File: src/rtl/input_conditioner_pkg.sv
// Shared constants and helpers for the input conditioner (synchroniser, debounce, press pulses).
package input_conditioner_pkg;

  localparam int unsigned SYNC_STAGES_DEFAULT     = 2;
  localparam int unsigned DEBOUNCE_CYCLES_DEFAULT = 100000;
  localparam int unsigned REPEAT_CYCLES_DEFAULT   = 5000000;

  // Ceiling log2, floored at 1 so it can always size a counter.
  function automatic int unsigned clog2(input int unsigned value);
    int unsigned result;
    result = 0;
    for (int i = 0; i < 32; i++) begin
      if ((64'd1 << i) < 64'(value)) result = i + 1;
    end
    return (result == 0) ? 1 : result;
  endfunction

endpackage

File: src/rtl/input_conditioner_if.sv
// Raw board inputs and conditioned outputs of the input conditioner, bundled as one interface.
interface input_conditioner_if #(
  parameter int unsigned N_DIPs = 16,
  parameter int unsigned N_PBs  = 3
);
  logic [N_DIPs-1:0] DIP_raw;
  logic [N_PBs-1:0]  PB_raw;
  logic [N_DIPs-1:0] DIP;
  logic [N_PBs-1:0]  PB;
  logic [N_PBs-1:0]  PB_pressed;
  logic              DIP_changed;

  modport master (
    output DIP_raw, PB_raw,
    input  DIP, PB, PB_pressed, DIP_changed
  );

  modport slave (
    input  DIP_raw, PB_raw,
    output DIP, PB, PB_pressed, DIP_changed
  );
endinterface

File: src/rtl/debounce_vec.sv
// Synchroniser plus shared-counter debouncer for a vector of inputs; pulses changed on each update.
module debounce_vec
  import input_conditioner_pkg::*;
#(
  parameter int unsigned WIDTH           = 1,
  parameter int unsigned SYNC_STAGES     = SYNC_STAGES_DEFAULT,
  parameter int unsigned DEBOUNCE_CYCLES = DEBOUNCE_CYCLES_DEFAULT
) (
  input  logic             clk,
  input  logic             rst_n,
  input  logic [WIDTH-1:0] raw,
  output logic [WIDTH-1:0] stable,
  output logic             changed
);

  localparam int unsigned     CNT_W    = clog2(DEBOUNCE_CYCLES + 1);
  localparam logic [CNT_W-1:0] CNT_LAST = CNT_W'(DEBOUNCE_CYCLES - 1);

  logic [SYNC_STAGES-1:0][WIDTH-1:0] sync_q;
  logic [WIDTH-1:0]                  sync;
  logic [WIDTH-1:0]                  sync_prev_q;
  logic [WIDTH-1:0]                  stable_q, stable_d;
  logic [CNT_W-1:0]                  cnt_q, cnt_d;
  logic                              changed_q, changed_d;

  assign sync    = sync_q[SYNC_STAGES-1];
  assign stable  = stable_q;
  assign changed = changed_q;

  always_ff @(posedge clk or negedge rst_n) begin
    if (!rst_n) begin
      sync_q      <= '0;
      sync_prev_q <= '0;
      stable_q    <= '0;
      cnt_q       <= '0;
      changed_q   <= 1'b0;
    end else begin
      sync_q      <= {sync_q[SYNC_STAGES-2:0], raw};
      sync_prev_q <= sync;
      stable_q    <= stable_d;
      cnt_q       <= cnt_d;
      changed_q   <= changed_d;
    end
  end

  // Any bounce, or agreement with the held value, restarts the count; never wraps.
  always_comb begin
    cnt_d     = cnt_q;
    stable_d  = stable_q;
    changed_d = 1'b0;
    if (sync != sync_prev_q) begin
      cnt_d = '0;
    end else if (sync == stable_q) begin
      cnt_d = '0;
    end else if (cnt_q == CNT_LAST) begin
      stable_d  = sync;
      cnt_d     = '0;
      changed_d = 1'b1;
    end else begin
      cnt_d = cnt_q + 1'b1;
    end
  end

endmodule

File: src/rtl/input_conditioner.sv
// Conditions DIP switches and pushbuttons: sync, debounce, press pulses, DIP change pulse.
// Define PB_AUTOREPEAT_EN to add periodic PB_pressed pulses while a button is held.
module input_conditioner
  import input_conditioner_pkg::*;
#(
  parameter int unsigned N_DIPs          = 16,
  parameter int unsigned N_PBs           = 3,
  parameter int unsigned SYNC_STAGES     = SYNC_STAGES_DEFAULT,
  parameter int unsigned DEBOUNCE_CYCLES = DEBOUNCE_CYCLES_DEFAULT,
  parameter int unsigned REPEAT_CYCLES   = REPEAT_CYCLES_DEFAULT
) (
  input  logic                CLK,
  input  logic                RESET,
  input_conditioner_if.slave  bus
);

  if (SYNC_STAGES < 2 || SYNC_STAGES > 4 || DEBOUNCE_CYCLES == 0 || REPEAT_CYCLES == 0)
  begin : g_param_check
    $error("input_conditioner: parameter out of range");
  end

  logic [N_PBs-1:0] pb_stable;
  logic [N_PBs-1:0] pb_changed;
  logic [N_PBs-1:0] pb_press;

  debounce_vec #(
    .WIDTH           (N_DIPs),
    .SYNC_STAGES     (SYNC_STAGES),
    .DEBOUNCE_CYCLES (DEBOUNCE_CYCLES)
  ) u_dip (
    .clk     (CLK),
    .rst_n   (RESET),
    .raw     (bus.DIP_raw),
    .stable  (bus.DIP),
    .changed (bus.DIP_changed)
  );

  for (genvar i = 0; i < N_PBs; i++) begin : g_pb
    debounce_vec #(
      .WIDTH           (1),
      .SYNC_STAGES     (SYNC_STAGES),
      .DEBOUNCE_CYCLES (DEBOUNCE_CYCLES)
    ) u_pb (
      .clk     (CLK),
      .rst_n   (RESET),
      .raw     (bus.PB_raw[i]),
      .stable  (pb_stable[i]),
      .changed (pb_changed[i])
    );
  end

  // A change that leaves the button at 1 is a press; releases are silent.
  assign pb_press = pb_changed & pb_stable;
  assign bus.PB   = pb_stable;

`ifdef PB_AUTOREPEAT_EN
  localparam int unsigned      RPT_W    = clog2(REPEAT_CYCLES);
  localparam logic [RPT_W-1:0] RPT_LAST = RPT_W'(REPEAT_CYCLES - 1);

  logic [N_PBs-1:0][RPT_W-1:0] rpt_cnt_q, rpt_cnt_d;
  logic [N_PBs-1:0]            rpt_pulse_q, rpt_pulse_d;

  always_ff @(posedge CLK or negedge RESET) begin
    if (!RESET) begin
      rpt_cnt_q   <= '0;
      rpt_pulse_q <= '0;
    end else begin
      rpt_cnt_q   <= rpt_cnt_d;
      rpt_pulse_q <= rpt_pulse_d;
    end
  end

  always_comb begin
    rpt_cnt_d   = rpt_cnt_q;
    rpt_pulse_d = '0;
    for (int i = 0; i < N_PBs; i++) begin
      if (!pb_stable[i]) begin
        rpt_cnt_d[i] = '0;
      end else if (rpt_cnt_q[i] == RPT_LAST) begin
        rpt_cnt_d[i]   = '0;
        rpt_pulse_d[i] = 1'b1;
      end else begin
        rpt_cnt_d[i] = rpt_cnt_q[i] + 1'b1;
      end
    end
  end

  // Mask a repeat that would land in the cycle the button reads released.
  assign bus.PB_pressed = pb_press | (rpt_pulse_q & pb_stable);
`else
  assign bus.PB_pressed = pb_press;
`endif

endmodule

File: src/flat_wrapper.sv
// flat-port wrapper written by rule: the top's interface ports become plain ports
module input_conditioner_flat import input_conditioner_pkg::*;
#(
  parameter int unsigned N_DIPs          = 16,
  parameter int unsigned N_PBs           = 3,
  parameter int unsigned SYNC_STAGES     = SYNC_STAGES_DEFAULT,
  parameter int unsigned DEBOUNCE_CYCLES = DEBOUNCE_CYCLES_DEFAULT,
  parameter int unsigned REPEAT_CYCLES   = REPEAT_CYCLES_DEFAULT
)
  (CLK, RESET, bus_DIP_raw, bus_PB_raw, bus_DIP, bus_PB, bus_PB_pressed, bus_DIP_changed);
  input_conditioner_if #(.N_DIPs(N_DIPs), .N_PBs(N_PBs)) bus_i ();
  input  logic CLK;
  input  logic RESET;
  input wire logic [$bits(bus_i.DIP_raw)-1:0] bus_DIP_raw;
  input wire logic [$bits(bus_i.PB_raw)-1:0] bus_PB_raw;
  output wire logic [$bits(bus_i.DIP)-1:0] bus_DIP;
  output wire logic [$bits(bus_i.PB)-1:0] bus_PB;
  output wire logic [$bits(bus_i.PB_pressed)-1:0] bus_PB_pressed;
  output wire logic [$bits(bus_i.DIP_changed)-1:0] bus_DIP_changed;
  assign bus_i.DIP_raw = bus_DIP_raw;
  assign bus_i.PB_raw = bus_PB_raw;
  assign bus_DIP = bus_i.DIP;
  assign bus_PB = bus_i.PB;
  assign bus_PB_pressed = bus_i.PB_pressed;
  assign bus_DIP_changed = bus_i.DIP_changed;
  input_conditioner #(.N_DIPs(N_DIPs), .N_PBs(N_PBs), .SYNC_STAGES(SYNC_STAGES), .DEBOUNCE_CYCLES(DEBOUNCE_CYCLES), .REPEAT_CYCLES(REPEAT_CYCLES)) u_core (.CLK(CLK), .RESET(RESET), .bus(bus_i));
endmodule
File: config.mk
export PLATFORM = ihp-sg13g2
export DESIGN_NAME = input_conditioner_flat
export DESIGN_NICKNAME = d
export VERILOG_FILES = /design/src/rtl/input_conditioner_pkg.sv /design/src/rtl/input_conditioner_if.sv /design/src/rtl/debounce_vec.sv /design/src/rtl/input_conditioner.sv /design/src/flat_wrapper.sv
export SDC_FILE = /design/constraint.sdc
export NUM_CORES = 1
export LEC_CHECK = 0
export ABC_CLOCK_PERIOD_IN_PS = 1650
export BUFFER_PORTS_ARGS = -buffer_cell sg13g2_buf_2
export CORE_MARGIN = 20
export CORE_UTILIZATION = 50
export CTS_BUF_LIST = sg13g2_buf_8 sg13g2_buf_16
export CTS_CLUSTER_SIZE = 8
export DETAILED_ROUTE_END_ITERATION = 12
export PLACE_DENSITY = 0.7
export SYNTH_ARGS = -nofsm -noshare
export SYNTH_HDL_FRONTEND = slang
export SYNTH_SLANG_ARGS = --single-unit
File: constraint.sdc
create_clock -name CLK -period 1.65 [get_ports CLK]
set_clock_uncertainty 0.15 [all_clocks]
set_input_delay 0.33 -clock CLK [delete_from_list [all_inputs] [get_ports CLK]]
set_output_delay 0.33 -clock CLK [all_outputs]
set_load 0.1 [all_outputs]
File: ihp-sg13g2_excerpts/config.mk
# Some lines of ihp-sg13g2/config.mk
# The design's config.mk overrides what is set with ?=.
export DONT_USE_CELLS += \
sg13g2_lgcp_1 \
sg13g2_sighold \
sg13g2_slgcp_1 \
sg13g2_dfrbp_2
export MIN_ROUTING_LAYER    ?= Metal2
export MAX_ROUTING_LAYER    ?= Metal5
File: ihp-sg13g2_excerpts/tech.lef
# Some lines of ihp-sg13g2/lef/sg13g2_tech.lef
LAYER Metal2
  TYPE ROUTING ;
  DIRECTION VERTICAL ;
  PITCH 0.48 ;
  WIDTH 0.20 ;
END Metal2
LAYER Metal3
  TYPE ROUTING ;
  DIRECTION HORIZONTAL ;
  PITCH 0.42 ;
  WIDTH 0.20 ;
END Metal3
LAYER Metal4
  TYPE ROUTING ;
  DIRECTION VERTICAL ;
  PITCH 0.48 ;
  WIDTH 0.20 ;
END Metal4
LAYER Metal5
  TYPE ROUTING ;
  DIRECTION HORIZONTAL ;
  PITCH 0.42 ;
  WIDTH 0.20 ;
END Metal5
# Some lines of ihp-sg13g2/lef/sg13g2_stdcell.lef
SITE CoreSite
  CLASS CORE ;
  SIZE 0.48 BY 3.78 ;
END CoreSite
File: ihp-sg13g2_excerpts/setRC.tcl
# Some lines of ihp-sg13g2/setRC.tcl
# Resistance in kohm and capacitance in pF, per um of wire. Final timing uses extracted values instead.
set_layer_rc -layer Metal2 -resistance 2.53519E-03 -capacitance 1.69121E-04
set_layer_rc -layer Metal3 -resistance 1.54329E-03 -capacitance 1.82832E-04
set_layer_rc -layer Metal4 -resistance 6.31424E-04 -capacitance 1.66454E-04
set_layer_rc -layer Metal5 -resistance 6.84051E-04 -capacitance 8.57431E-05
set_wire_rc -signal -resistance 2.07259E-03 -capacitance 1.73072E-04
set_wire_rc -clock -resistance 2.48603E-03 -capacitance 1.44812E-04
File: ihp-sg13g2_excerpts/cells.lib
/* An excerpt, not the whole library; the values are those that the flow read. Cells: for some kinds
   of gate, the type with the most total area after synthesis (run 1). Some cells of the worst setup
   path after layout (run 1) are included. Delay tables are given for some arcs of that path, cut to
   the rows and columns near its slews and loads. Where several tables fit an arc's edges, the
   slowest sets its delay; tables that set no delay on this path are left out. The other tables are
   samples, cut to their first index points. Everything else is left out. */
/* ihp-sg13g2/lib/sg13g2_stdcell_typ_1p20V_25C.lib */
library (sg13g2_stdcell_typ_1p20V_25C) {
  delay_model : table_lookup;
  capacitive_load_unit (1,pf);
  leakage_power_unit : "1pW";
  time_unit : "1ns";
  voltage_unit : "1V";
  nom_temperature : 25;
  nom_voltage : 1.2;
  operating_conditions (sg13g2_stdcell_typ_1p20V_25C) {
    process : 1;
    temperature : 25;
    voltage : 1.2;
  }
  power_lut_template (POWER_7x7ds1) {
    variable_1 : input_transition_time;
    variable_2 : total_output_net_capacitance;
  }
  lu_table_template (TIMING_DELAY_7x7ds1) {
    variable_1 : input_net_transition;
    variable_2 : total_output_net_capacitance;
  }
  power_lut_template (passive_POWER_7x1ds1) {
    variable_1 : input_transition_time;
  }
  cell (sg13g2_buf_2) {
    area : 9.072;
    pin (X) {
      direction : "output";
      function : "A";
      timing () {
        related_pin : "A";
        timing_sense : positive_unate;
        timing_type : combinational;
        cell_fall (TIMING_DELAY_7x7ds1) {
          index_1 ("0.0186, 0.0966");
          index_2 ("0.0468, 0.078, 0.1296");
          values ( \
            "0.122568, 0.157706, 0.215185", \
            "0.160149, 0.195372, 0.252816" \
          );
        }
      }
    }
    pin (A) {
      direction : "input";
      capacitance : 0.00261926;
      rise_capacitance : 0.002663;
      fall_capacitance : 0.00257552;
    }
  }
  cell (sg13g2_dfrbpq_1) {
    area : 48.9888;
    cell_leakage_power : 510.516;
    pin (Q) {
      direction : "output";
      function : "IQ";
      timing () {
        related_pin : "CLK";
        timing_sense : non_unate;
        timing_type : rising_edge;
        cell_fall (TIMING_DELAY_7x7ds1) {
          index_1 ("0.0186, 0.0966, 0.174");
          index_2 ("0.0234, 0.039, 0.0648");
          values ( \
            "0.209118, 0.243731, 0.300859", \
            "0.246853, 0.281603, 0.338701", \
            "0.272107, 0.306819, 0.363899" \
          );
        }
      }
    }
    pin (CLK) {
      direction : "input";
      capacitance : 0.00276968;
      rise_capacitance : 0.00296935;
      fall_capacitance : 0.00253673;
      internal_power () {
        rise_power (passive_POWER_7x1ds1) {
          index_1 ("0.0186, 0.0966");
          values ( \
            "0.0110468, 0.0106605" \
          );
        }
      }
    }
    pin (D) {
      direction : "input";
      capacitance : 0.00141962;
      rise_capacitance : 0.00140953;
      fall_capacitance : 0.00142972;
    }
    pin (RESET_B) {
      direction : "input";
      capacitance : 0.00508666;
      rise_capacitance : 0.00509659;
      fall_capacitance : 0.00507838;
    }
    ff (IQ,IQN) {
      clear : "RESET_B'";
      clocked_on : "CLK";
      next_state : "D";
    }
  }
  cell (sg13g2_mux2_1) {
    area : 18.144;
    cell_leakage_power : 246.339;
    pin (X) {
      direction : "output";
      function : "(!S*A0)+(S*A1)";
      timing () {
        related_pin : "S";
        timing_sense : negative_unate;
        timing_type : combinational;
        when : "(A0 * !A1)";
        cell_rise (TIMING_DELAY_7x7ds1) {
          index_1 ("0.0966, 0.174");
          index_2 ("0.001, 0.0234");
          values ( \
            "0.148863, 0.218209", \
            "0.169573, 0.238893" \
          );
        }
      }
    }
    pin (A0) {
      direction : "input";
      capacitance : 0.00278055;
      rise_capacitance : 0.00282301;
      fall_capacitance : 0.00273808;
    }
    pin (A1) {
      direction : "input";
      capacitance : 0.00288461;
      rise_capacitance : 0.0029269;
      fall_capacitance : 0.00284232;
    }
    pin (S) {
      direction : "input";
      capacitance : 0.00505031;
      rise_capacitance : 0.00509659;
      fall_capacitance : 0.00500403;
    }
  }
  cell (sg13g2_nor2_1) {
    area : 7.2576;
    cell_leakage_power : 82.9235;
    pin (Y) {
      direction : "output";
      function : "!(A+B)";
    }
    pin (A) {
      direction : "input";
      capacitance : 0.00304068;
      rise_capacitance : 0.00301218;
      fall_capacitance : 0.00306918;
    }
    pin (B) {
      direction : "input";
      capacitance : 0.00291906;
      rise_capacitance : 0.00299277;
      fall_capacitance : 0.00284534;
    }
  }
  cell (sg13g2_nor4_1) {
    area : 10.8864;
    pin (Y) {
      direction : "output";
      function : "!(A+B+C+D)";
      timing () {
        related_pin : "B";
        timing_sense : negative_unate;
        timing_type : combinational;
        cell_rise (TIMING_DELAY_7x7ds1) {
          index_1 ("0.0186, 0.0966, 0.174");
          index_2 ("0.001, 0.0234");
          values ( \
            "0.110973, 0.377816", \
            "0.136035, 0.404107", \
            "0.152795, 0.425111" \
          );
        }
      }
    }
    pin (A) {
      direction : "input";
      capacitance : 0.00298675;
      rise_capacitance : 0.0029524;
      fall_capacitance : 0.00302109;
    }
    pin (B) {
      direction : "input";
      capacitance : 0.003003;
      rise_capacitance : 0.00299387;
      fall_capacitance : 0.00301212;
    }
    pin (C) {
      direction : "input";
      capacitance : 0.00297233;
      rise_capacitance : 0.00298617;
      fall_capacitance : 0.00295848;
    }
    pin (D) {
      direction : "input";
      capacitance : 0.00283259;
      rise_capacitance : 0.00292446;
      fall_capacitance : 0.00274073;
    }
  }
  cell (sg13g2_xor2_1) {
    area : 14.5152;
    cell_leakage_power : 184.817;
    pin (X) {
      direction : "output";
      function : "(A^B)";
      internal_power () {
        related_pin : "B";
        rise_power (POWER_7x7ds1) {
          index_1 ("0.0186, 0.0966");
          index_2 ("0.001, 0.0234, 0.039");
          values ( \
            "0.00742155, 0.00698425, 0.00675817", \
            "0.00669373, 0.00663575, 0.00648968" \
          );
        }
      }
    }
    pin (A) {
      direction : "input";
      capacitance : 0.00574527;
      rise_capacitance : 0.00581365;
      fall_capacitance : 0.00567688;
    }
    pin (B) {
      direction : "input";
      capacitance : 0.00513561;
      rise_capacitance : 0.00521677;
      fall_capacitance : 0.00505445;
    }
  }
}
Cells and area after synthesis (run 1), for the excerpt's cell types
Instances and area: dfrbpq_1 (number 148, total area 7250.3 sq um); xor2_1 (number 50, total area 725.8 sq um); nor2_1 (number 71, total area 515.3 sq um); mux2_1 (number 19, total area 344.7 sq um); nor4_1 (number 10, total area 108.9 sq um); buf_2 (number 2, total area 18.1 sq um); other types (22) (number 200, total area 2117.3 sq um); total (number 500, total area 11080.4 sq um).

Worst setup path after layout (run 1), arc by arc
With extracted wires. A load is pins plus wire; the timer also models wire resistance, so a delay can differ from the table's value at that load.

Path type: register to register. Clock arrival at the launching flip-flop: 0.3603 ns.

Arcs: dfrbpq_1 (timing arc CLK->Q, transitions rise->fall, wire delay to the input 0.0000 ns, input slew 0.0236 ns, fanout 4, output load 0.0241 pF, cell delay 0.2130 ns); xor2_1 (timing arc A->X, transitions fall->fall, wire delay to the input 0.0000 ns, input slew 0.0797 ns, fanout 1, output load 0.0096 pF, cell delay 0.1343 ns); nor4_1 (timing arc B->Y, transitions fall->rise, wire delay to the input 0.0002 ns, input slew 0.0824 ns, fanout 1, output load 0.0111 pF, cell delay 0.2525 ns); nand4_1 (timing arc A->Y, transitions rise->fall, wire delay to the input 0.0002 ns, input slew 0.2385 ns, fanout 2, output load 0.0080 pF, cell delay 0.1796 ns); and4_1 (timing arc D->X, transitions fall->fall, wire delay to the input 0.0001 ns, input slew 0.1486 ns, fanout 3, output load 0.0133 pF, cell delay 0.1679 ns); buf_2 (timing arc A->X, transitions fall->fall, wire delay to the input 0.0001 ns, input slew 0.0549 ns, fanout 8, output load 0.0594 pF, cell delay 0.1534 ns); mux2_1 (timing arc S->X, transitions fall->rise, wire delay to the input 0.0016 ns, input slew 0.0999 ns, fanout 1, output load 0.0041 pF, cell delay 0.1594 ns).

Data arrival time: 1.6225 ns. Required time: 1.7426 ns. Path slack: 0.1201 ns.

==> flow_metrics.py, run 1 <==
metrics = {
    "timing": {
        "timing.setup.tns_ns": 0,
        "setup_viol": 0,
        "slew_headroom_pct": 87.1,
        "rsz0062_at_grt": "false",
        "finalWorstSetupSlack_ns": 0.120,
        "worstMarginPinSlew_ns": 0.324,
        "hold_violations": 0,
        "period_share_pct": 92.7,
        "slew_violations": 0,
        "drv_fanout": 1,
        "min_period_ns": 1.53,
        "max_freq_ghz": 0.654,
    },
    "floorplan": {
        "initial_utilization_pct": 52.0,
        "top_level_ports": 44,
        "die_w_um": 189,
        "die-area_mm2": 0.0357,
        "rows": 38,
        "tap_cells": 0,
        "die_h_um": 189,
        "core_area_mm2": 0.0213,
    },
    "drt": {
        "drtIter0Drc": 213,
        "vias": 3764,
        "wl_metal3_um": 6790,
        "avgViaCountPerCell": 5.89,
        "routed-wl-metal4_um": 55,
        "dr.pass1.iters": 4,
        "drt-metal2-wl_um": 9200,
        "drt_wl_total_um": 16000,
        "drc": 0,
        "ant_nets": 0,
        "wire_per_inst_um": 25.1,
    },
    "setup_path": {
        "worstPathMaxFanout": 8,
        "start_kind": "register",
        "path_buf_inv": 1,
        "crit_path_max_incr_delay_ns": 0.25,
        "crit_chain": "xor2_1, nor4_1, nand4_1, and4_1, buf_2, mux2_1",
        "critical_path.slowest_cell": "nor4_1",
        "r2r-end": "u_core.u_dip.stable[3]$_DFFE_PN0P_",
        "crit_path_end_kind": "register",
        "r2r_start": "u_core.u_dip.sync[7]$_DFF_PN0_",
        "crit_family": "simple AND/OR/NAND/NOR gates",
        "r2r_setup_slack_ns": 0.12,
        "path_class": "reg -> reg",
        "worstPathArrival_ns": 1.62,
        "cp_num_cells": 6,
        "reg2regPathDepth": 6,
        "cp.required_ns": 1.74,
    },
    "logic_synthesis": {
        "synth.top_cell.area_share_pct": 65.4,
        "ys_warn_count": 1,
        "yosys-top-cells-area": "dfrbpq_1 65%, xor2_1 6.5%, xnor2_1 5.8%",
        "syn_nets": 521,
        "synth_top_area_cell": "dfrbpq_1",
        "synth_seq_cells": 148,
        "synthesis.area_mm2": 0.0111,
        "synth_cell_types": 28,
        "synthCells": 500,
        "syn_area_per_cell_um2": 22.2,
        "ys_seq_area_share_pct": 65.4,
    },
    "clock_network": {
        "clk_pin_slew_ns": 0.02,
        "clk_latency_ns": 0.37,
        "clock-root-buffer": "buf_8",
        "ctsLongestPathBuffers": 3,
        "cts_sinks": 148,
        "cts_tree": "built",
        "cts_made_buffers": 49,
        "h-tree-depth": 5,
    },
    "placed_design": {
        "gp_congestion": 0.513,
        "pre_cts_ws_ns": 0.0876,
        "io_buffers": 43,
        "hpwl_um": 11200,
    },
    "pwr": {
        "ir_drop_mv": 11.2,
        "p_leak_uw": 0.590,
        "power_density_mw_per_mm2": 682,
    },
    "layout": {
        "diodes": 0,
        "drive_above_1_share_pct": 16.7,
        "mostFrequentLayoutCell": "dfrbpq_1",
        "area_growth_pct": 21.5,
        "nets": 650,
        "mostFrequentLayoutCells": "148 x dfrbpq_1, 71 x nor2_1, 50 x xor2_1, 50 x buf_2, 44 x xnor2_1",
    },
    "grt": {
        "grt_pass1_wl_um": 26600,
        "antenna_found_initial": 0,
        "grt_use_total_pct": 6.31,
        "grt_pass1_vias": 4149,
        "grt_start_max_net_pins": 17,
        "grt-ovfl-total": 0,
    },
    "min_path": {
        "min_path_type": "reg -> reg",
        "hold_depth": 0,
        "holdPathEnd": "u_core.u_dip.sync[10]$_DFF_PN0_",
        "worstHoldStart": "u_core.u_dip.sync_q[10]$_DFF_PN0_",
    },
    "flow_run": {
        "cap_violations": 0,
    },
    "run_status": {
        "violations": "max-fanout violations",
        "status": "complete, but fails checks",
    },
}
-- timing repair --
item / CTS / global route
hold endpoints to repair: 19 / 0
hold buffers: 19 / 0
resized for setup: 0 / 2
setup buffers: 0 / 0
setup endpoints to repair: 0 / 8
-- Yosys cell counts --
library cell and instances:
and4_1 8, or2_1 1, and2_1 12, inv_1 8, a21oi_1 1, nand2b_1 2
nand2_1 28, dfrbpq_1 148, xor2_1 50, and3_1 1, buf_2 2, mux2_1 19
nor4_1 10, xnor2_1 44, buf_1 19, nand4_1 21, nor2_1 71, a21o_1 1
nand3_1 21, o21ai_1 1, nor2b_1 6, nor4_2 3, buf_4 1, nor3_1 14
buf_8 2, nor3_2 1, nor2_2 2, a22oi_1 3
-- through the flow --
| step | cell area, um^2 | std cells | power (uW) | hold slack, ns | util, % |
|---|---|---|---|---|---|
| after global routing | 13500 | 639 | 9430 | 0.0422 | 63.2 |
| after floorplan | 11100 | 500 | 5000 | 0.0336 | - |
| after global placement | 11600 | 559 | 5080 | 0.0343 | 54.3 |
| after detailed placement | 11600 | 559 | 5090 | 0.0342 | 54.3 |
| final | 13500 | 639 | 9190 | 0.0402 | 63.2 |
| after CTS | 13500 | 639 | 9240 | 0.0402 | 63.1 |
-- state kept, by name, indices dropped and copies added (netlist names) --
name and count:
u_core.g_pb.u_pb.changed 3, u_core.g_pb.u_pb.cnt_q 51, u_core.g_pb.u_pb.stable 3, u_core.g_pb.u_pb.sync 3, u_core.g_pb.u_pb.sync_prev_q 3, u_core.g_pb.u_pb.sync_q 3, u_core.u_dip.changed 1, u_core.u_dip.cnt_q 17
u_core.u_dip.stable 16, u_core.u_dip.sync 16, u_core.u_dip.sync_prev_q 16, u_core.u_dip.sync_q 16
-- report_power, final --
group / internal (uW) / switching (uW)
Combinational: 77.3 / 83.1
Sequential: 4890 / 33.2
Clock: 2890 / 1210
-- layer usage --
metal / GRT usage [%] / share of wire [%] / up-vias
Metal1: - / - / 2052
Metal2: 16.3 / 57 / 1697
Metal3: 9.71 / 42 / 15
Metal4: 0 / 0.34 / 0
Metal5: 0 / 0 / -
-- logic make-up after synthesis --
group	share of synthesized area (%)
AOI/OAI and AO/OA	0.572
muxes	3.11
xor gates and xnor gates	12.3
and+or+nand+nor	16.2
buffers and inverters	2.36
DFF	65.4
-- how the worst max path moves through the flow --
stage	end	from
finish	u_core.u_dip.stable[3]$_DFFE_PN0P_	u_core.u_dip.sync[7]$_DFF_PN0_
CTS	u_core.u_dip.stable[2]$_DFFE_PN0P_	u_core.u_dip.sync[4]$_DFF_PN0_
detailed placement	u_core.u_dip.stable[8]$_DFFE_PN0P_	u_core.u_dip.sync[3]$_DFF_PN0_
global placement	u_core.u_dip.stable[8]$_DFFE_PN0P_	u_core.u_dip.sync[3]$_DFF_PN0_
global route	u_core.u_dip.stable[3]$_DFFE_PN0P_	u_core.u_dip.sync[3]$_DFF_PN0_
floorplan	u_core.u_dip.stable[10]$_DFFE_PN0P_	u_core.u_dip.stable[3]$_DFFE_PN0P_
-- cell type report --
class	instances	area [um^2]
fill	986	7840
sequential	148	7250
multi-input combinational	320	3580
clock buffer	49	1500
timing repair buffer	102	1020
clock inverter	12	65.3
inverter	8	43.5
Power figures use the tool's default switching activity.
==> run 2, diff against run 1 <==
PLACE_DENSITY = 0.71   (was 0.7)
SETUP_SLACK_MARGIN = 0.4   (was unset)
==> run 2 against run 1 <==
Against the previous run:
- highest routed layer unchanged
- hold slack lost 0.0055 ns
- the flow still finishes with violations (max-fanout violations)
- largest power group unchanged
- combinational power is 11% higher
- clock power about the same
- wire length up 9.6%
- sequential share of layout area fell by 4.1 points
- critical path type unchanged
- total power rose by 0.52%
==> flow_metrics.py, run 2 (same netlist as run 1, synthesis figures left out) <==
metrics = {
    "run_status": {
        "status": "complete, but fails checks",
        "violations": "max-fanout violations",
    },
    "timing": {
        "finalWorstSetupSlack_ns": 0.218,
        "worstMarginPinSlew_ns": 0.293,
        "min_period_ns": 1.43,
        "setup_viol": 0,
        "rsz0062_at_grt": "true",
        "hold_violations": 0,
        "drv_fanout": 1,
        "period_share_pct": 86.8,
        "slew_headroom_pct": 88.3,
        "timing.setup.tns_ns": 0,
        "max_freq_ghz": 0.698,
        "slew_violations": 0,
    },
    "floorplan": {
        "initial_utilization_pct": 52.0,
        "tap_cells": 0,
        "top_level_ports": 44,
        "die_h_um": 189,
        "die-area_mm2": 0.0357,
        "rows": 38,
        "core_area_mm2": 0.0213,
        "die_w_um": 189,
    },
    "clock_network": {
        "cts_made_buffers": 49,
        "clock-root-buffer": "buf_8",
        "cts_sinks": 148,
        "h-tree-depth": 5,
        "clk_pin_slew_ns": 0.03,
        "ctsLongestPathBuffers": 3,
        "clk_latency_ns": 0.37,
        "cts_tree": "built",
    },
    "drt": {
        "wire_per_inst_um": 24.6,
        "drtIter0Drc": 199,
        "drt_wl_total_um": 17600,
        "avgViaCountPerCell": 5.78,
        "drc": 0,
        "vias": 4132,
        "dr.pass1.iters": 4,
        "ant_nets": 0,
    },
    "placed_design": {
        "gp_congestion": 0.491,
        "pre_cts_ws_ns": 0.109,
        "postPlaceCellArea_mm2": 0.0116,
        "dp.cells": 557,
        "io_buffers": 43,
        "hpwl_um": 11100,
    },
    "pwr": {
        "p_leak_uw": 0.549,
        "power_density_mw_per_mm2": 627,
        "ir_drop_mv": 8.28,
    },
    "layout": {
        "post-route-util_pct": 69.2,
        "area_growth_pct": 33.0,
        "regMostFlops": "u_core.g_pb.u_pb.cnt_q",
        "top_regs": "u_core.g_pb.u_pb.cnt_q (51), u_core.u_dip.cnt_q (17)",
        "diodes": 0,
        "mostFrequentLayoutCells": "104 x dfrbpq_1, 86 x buf_1, 59 x buf_8",
        "stdcell_area_mm2": 0.0147,
        "fillers": 867,
        "largest_reg_flops": 51,
        "mostFrequentLayoutCell": "dfrbpq_1",
        "nets": 724,
        "drive_above_1_share_pct": 29.9,
        "instances_no_fill": 715,
    },
    "grt": {
        "grt_start_max_net_pins": 17,
        "grt_use_total_pct": 6.60,
        "grt_pass1_wl_um": 27500,
        "grt-ovfl-total": 0,
        "antenna_found_initial": 0,
        "grt_pass1_vias": 4252,
    },
    "setup_path": {
        "crit_family": "buffers and inverters",
        "reg2regPathDepth": 11,
        "crit_chain": "nand4_1, nor2_2, buf_1, buf_1, buf_1, buf_1, buf_1, buf_1, nand2_2, xor2_1, nor2_2",
        "cp.required_ns": 1.74,
        "critical_path.slowest_cell": "dfrbpq_2",
        "crit_path_max_incr_delay_ns": 0.18,
        "worstPathMaxFanout": 2,
        "path_buf_inv": 6,
        "r2r_setup_slack_ns": 0.22,
        "path_class": "reg -> reg",
        "cpMostUsedCell": "buf_1",
        "r2r-end": "u_core.u_dip.cnt_q[6]$_DFF_PN0_",
        "crit_path_end_kind": "register",
        "worstPathArrival_ns": 1.53,
        "r2r_start": "u_core.u_dip.cnt_q[1]$_DFF_PN0_",
        "start_kind": "register",
    },
    "min_path": {
        "min_path_type": "reg -> reg",
        "hold_depth": 0,
        "worstHoldStart": "u_core.u_dip.sync_q[8]$_DFF_PN0_",
        "holdPathEnd": "u_core.u_dip.sync[8]$_DFF_PN0_",
    },
    "flow_run": {
        "cap_violations": 0,
    },
}
[run 2: changes by cell type in the layout (fill, tap and decap cells not counted), moves of 3 or more]
cell	change
buf_1	+54
dfrbpq_1	-44
dfrbpq_2	+44
buf_8	+25
nor2_1	-20
nor2_2	+20
buf_2	-9
nor3_1	-9
nor3_2	+9
nand2_1	-6
nand2_2	+6
nor4_1	-4
nor4_2	+4
buf_4	+3
[run 2: final cells by class]
type                            instances  area (um^2)  area share (%)
Sequential cell                       148         7330            49.7
Multi-Input combinational cell        320         3800            25.8
Timing Repair Buffer                  176         1980            13.4
Clock buffer                           49         1500            10.2
Clock inverter                         14         76.2           0.517
Inverter                                8         43.5           0.296
[run 2: worst max path at each step]
stage | start | end | slack, ns | cells past startpoint
3_5_place_dp | u_core.u_dip.sync[10]$_DFF_PN0_ | u_core.u_dip.stable[13]$_DFFE_PN0P_ | 0.11 | 6
5_1_grt | u_core.u_dip.cnt_q[3]$_DFF_PN0_ | u_core.u_dip.cnt_q[6]$_DFF_PN0_ | 0.17 | 11
4_1_cts | u_core.u_dip.sync[3]$_DFF_PN0_ | u_core.u_dip.stable[13]$_DFFE_PN0P_ | 0.25 | 6
3_3_place_gp | u_core.u_dip.sync[10]$_DFF_PN0_ | u_core.u_dip.stable[5]$_DFFE_PN0P_ | 0.11 | 6
6_report | u_core.u_dip.cnt_q[1]$_DFF_PN0_ | u_core.u_dip.cnt_q[6]$_DFF_PN0_ | 0.22 | 11
2_1_floorplan | u_core.u_dip.cnt_q[0]$_DFF_PN0_ | u_core.u_dip.stable[10]$_DFFE_PN0P_ | 0.19 | 9
[run 2: where the power goes]
group	switching, uW	internal, uW
Combinational	92.7	84.2
Clock	1230	2900
Sequential	31.3	4900
[run 2: what timing repair did]
item | CTS | global route
gates resized for setup | 73 | 47
setup buffers | 37 | 38
pin swaps | 36 | 33
endpoints found under the setup margin | 79 | 94
endpoints found under the hold margin | 19 | 2
hold buffers | 19 | 1
[run 2: per-stage QoR]
stage | hold WS, ns | total power (uW)
floorplan | 0.0336 | 5000
global route | 0.0253 | 9460
detailed placement | 0.0342 | 5090
global placement | 0.0340 | 5090
CTS | 0.00407 | 9270
finish | 0.0347 | 9230
[run 2: metal layers]
metal   up-vias  wire [um]  GRT usage, %  part of all wire (%)
Metal5        -          0             0                     0
Metal4        0        317             0                   1.8
Metal3       60       7190          10.1                    41
Metal2     1867      10100          17.1                    57
Metal1     2205          -             -                     -
==> run 3, diff against run 2 <==
ABC_CLOCK_PERIOD_IN_PS = 1300   (was 1650)
PLACE_DENSITY = 0.74   (was 0.71)
clock period = 1.3 ns   (was 1.65 ns; I/O delays follow)
==> run 3 against run 2 <==
Against the previous run:
- the run ends with max-fanout violations, negative setup slack unresolved
- utilization increased by 9.0 points
- critical endpoint is now u_core.u_dip.stable[9]$_DFFE_PN0P_
- flip-flop and latch count is the same
- cell count up 13%
- first-iteration DRC count increased by 100%
==> flow_metrics.py, run 3 (same netlist as run 1, synthesis figures left out) <==
metrics = {
    "layout": {
        "largest_reg_flops": 51,
        "stdcell_area_mm2": 0.0166,
        "mostFrequentLayoutCell": "buf_1",
        "post-route-util_pct": 78.1,
        "area_growth_pct": 50.2,
        "drive_above_1_share_pct": 38.0,
        "regMostFlops": "u_core.g_pb.u_pb.cnt_q",
        "diodes": 0,
        "top_regs": "u_core.g_pb.u_pb.cnt_q (51), u_core.u_dip.cnt_q (17)",
        "mostFrequentLayoutCells": "129 x buf_1, 92 x dfrbpq_1, 73 x buf_8",
        "nets": 817,
    },
    "setup_path": {
        "start_kind": "register",
        "crit_path_max_incr_delay_ns": 0.24,
        "worstPathArrival_ns": 1.59,
        "crit_path_end_kind": "register",
        "cp.required_ns": 1.39,
        "path_buf_inv": 1,
        "crit_family": "simple AND/OR/NAND/NOR gates",
        "path_class": "reg -> reg",
        "worstPathMaxFanout": 4,
        "crit_chain": "nor4_1, and4_1, and4_2, buf_2, mux2_1",
        "critical_path.slowest_cell": "nor4_1",
    },
    "drt": {
        "drtIter0Drc": 403,
        "ant_nets": 0,
        "drt-metal2-wl_um": 14600,
        "routed-wl-metal4_um": 1680,
        "drc": 0,
        "wl_metal3_um": 9090,
        "vias": 5066,
        "avgViaCountPerCell": 6.28,
        "dr.pass1.iters": 4,
        "drt_wl_total_um": 25400,
        "wire_per_inst_um": 31.5,
    },
    "clock_network": {
        "clk_latency_ns": 0.37,
        "cts_sinks": 148,
        "cts_tree": "built",
        "clk_pin_slew_ns": 0.03,
        "cts_made_buffers": 49,
        "ctsLongestPathBuffers": 3,
        "h-tree-depth": 5,
        "clock-root-buffer": "buf_8",
    },
    "grt": {
        "grt_pass1_wl_um": 34300,
        "grt_start_max_net_pins": 17,
        "antenna_found_initial": 0,
        "grt_pass1_vias": 4875,
        "grt-ovfl-total": 0,
        "grt_use_total_pct": 8.27,
    },
    "floorplan": {
        "core_area_mm2": 0.0213,
        "tap_cells": 0,
        "die_w_um": 189,
        "die_h_um": 189,
        "initial_utilization_pct": 52.0,
        "die-area_mm2": 0.0357,
        "rows": 38,
        "top_level_ports": 44,
    },
    "placed_design": {
        "hpwl_um": 11900,
        "io_buffers": 43,
        "gp_congestion": 0.501,
        "postPlaceCellArea_mm2": 0.0123,
    },
    "run_status": {
        "status": "complete, but fails checks",
        "violations": "max-fanout violations, negative setup slack",
    },
    "timing": {
        "max_freq_ghz": 0.667,
        "worstMarginPinSlew_ns": 0.266,
        "rsz0062_at_grt": "true",
        "finalWorstSetupSlack_ns": -0.200,
        "min_period_ns": 1.50,
        "setup_viol": 48,
        "slew_violations": 0,
        "hold_violations": 0,
        "period_share_pct": 115,
        "drv_fanout": 1,
        "slew_headroom_pct": 89.4,
        "fin_hold_ws_ns": 0.0406,
    },
    "pwr": {
        "power_uw": 11900,
        "power.switching_uw": 1900,
        "pwr-share-clk_pct": 45.1,
        "switching_share_pct": 15.9,
        "p_int_uw": 10000,
        "p_leak_uw": 0.498,
        "ir_drop_mv": 7.33,
        "seqPwrFrac_pct": 52.5,
        "power_density_mw_per_mm2": 716,
        "p_comb_share_pct": 2.4,
    },
    "flow_run": {
        "cap_violations": 0,
    },
    "min_path": {
        "min_path_type": "reg -> reg",
    },
}
[run 3: cell count changes in the layout (fill, tap and decap cells not counted), sizes merged]
cell,before,now
dlygate4sd3,20,19
buf,205,299
inv,22,21
[run 3: final cells by class]
class                           count  area, um^2
Fill cell                         645        4660
Clock buffer                       49        1500
Multi-Input combinational cell    320        3900
Inverter                            8        43.5
Timing Repair Buffer              269        3780
Sequential cell                   148        7350
Clock inverter                     13        70.8
[run 3: stage by stage]
step	setup slack [ns]	setup TNS, ns	instances
after floorplan	-0.163	-2.32	500
after global placement	-0.103	-1.98	637
after detailed placement	-0.154	-3.29	637
after CTS	-0.104	-2.09	766
after global routing	-0.310	-9.80	807
final	-0.200	-6.00	807
[run 3: worst reg2reg max path: cells and delay by family, from the launching register on]
| family | cells | stage delay [ns] |
|---|---|---|
| flops | 1 | 0.20 |
| simple gates | 3 | 0.72 |
| buf+inv | 1 | 0.13 |
| mux | 1 | 0.17 |
[run 3: repair_timing]
action,in CTS,in global routing
pin swaps,73,55
endpoints found under the hold margin,19,0
gates resized for setup,206,58
endpoints found under the setup margin,114,114
setup buffers,48,41
hold buffers,19,0
[run 3: path summary, 6_finish.rpt]
check,from,to,slack (ns),cells after the start
hold reg to reg,u_core.u_dip.sync_q[8]$_DFF_PN0_,u_core.u_dip.sync[8]$_DFF_PN0_,0.04,0
hold / removal,u_core.u_dip.sync_q[8]$_DFF_PN0_,u_core.u_dip.sync[8]$_DFF_PN0_,0.04,0
min in group asynchronous,RESET,u_core.u_dip.cnt_q[13]$_DFF_PN0_,0.13,2
setup / recovery,u_core.u_dip.cnt_q[11]$_DFF_PN0_,u_core.u_dip.stable[9]$_DFFE_PN0P_,-0.20,5
setup reg to reg,u_core.u_dip.cnt_q[11]$_DFF_PN0_,u_core.u_dip.stable[9]$_DFFE_PN0P_,-0.20,5
max in group asynchronous,RESET,u_core.u_dip.stable[10]$_DFFE_PN0P_,0.51,3
[run 3: power by group through the flow]
stage	clock (uW)	sequential [uW]	combinational [uW]
after floorplan	0	6280	63.7
after global placement	0	6290	192
after detailed placement	0	6290	199
after CTS	5290	6250	254
after global routing	5600	6260	301
final	5380	6260	281
[run 3: layer usage]
layer   vias up  share of wire [%]  global-route usage (%)
Metal5        -                  0                       0
Metal3      225                 36                    11.1
Metal1     2394                  -                       -
Metal4        0                6.6                  0.0746
Metal2     2447                 58                    23.4
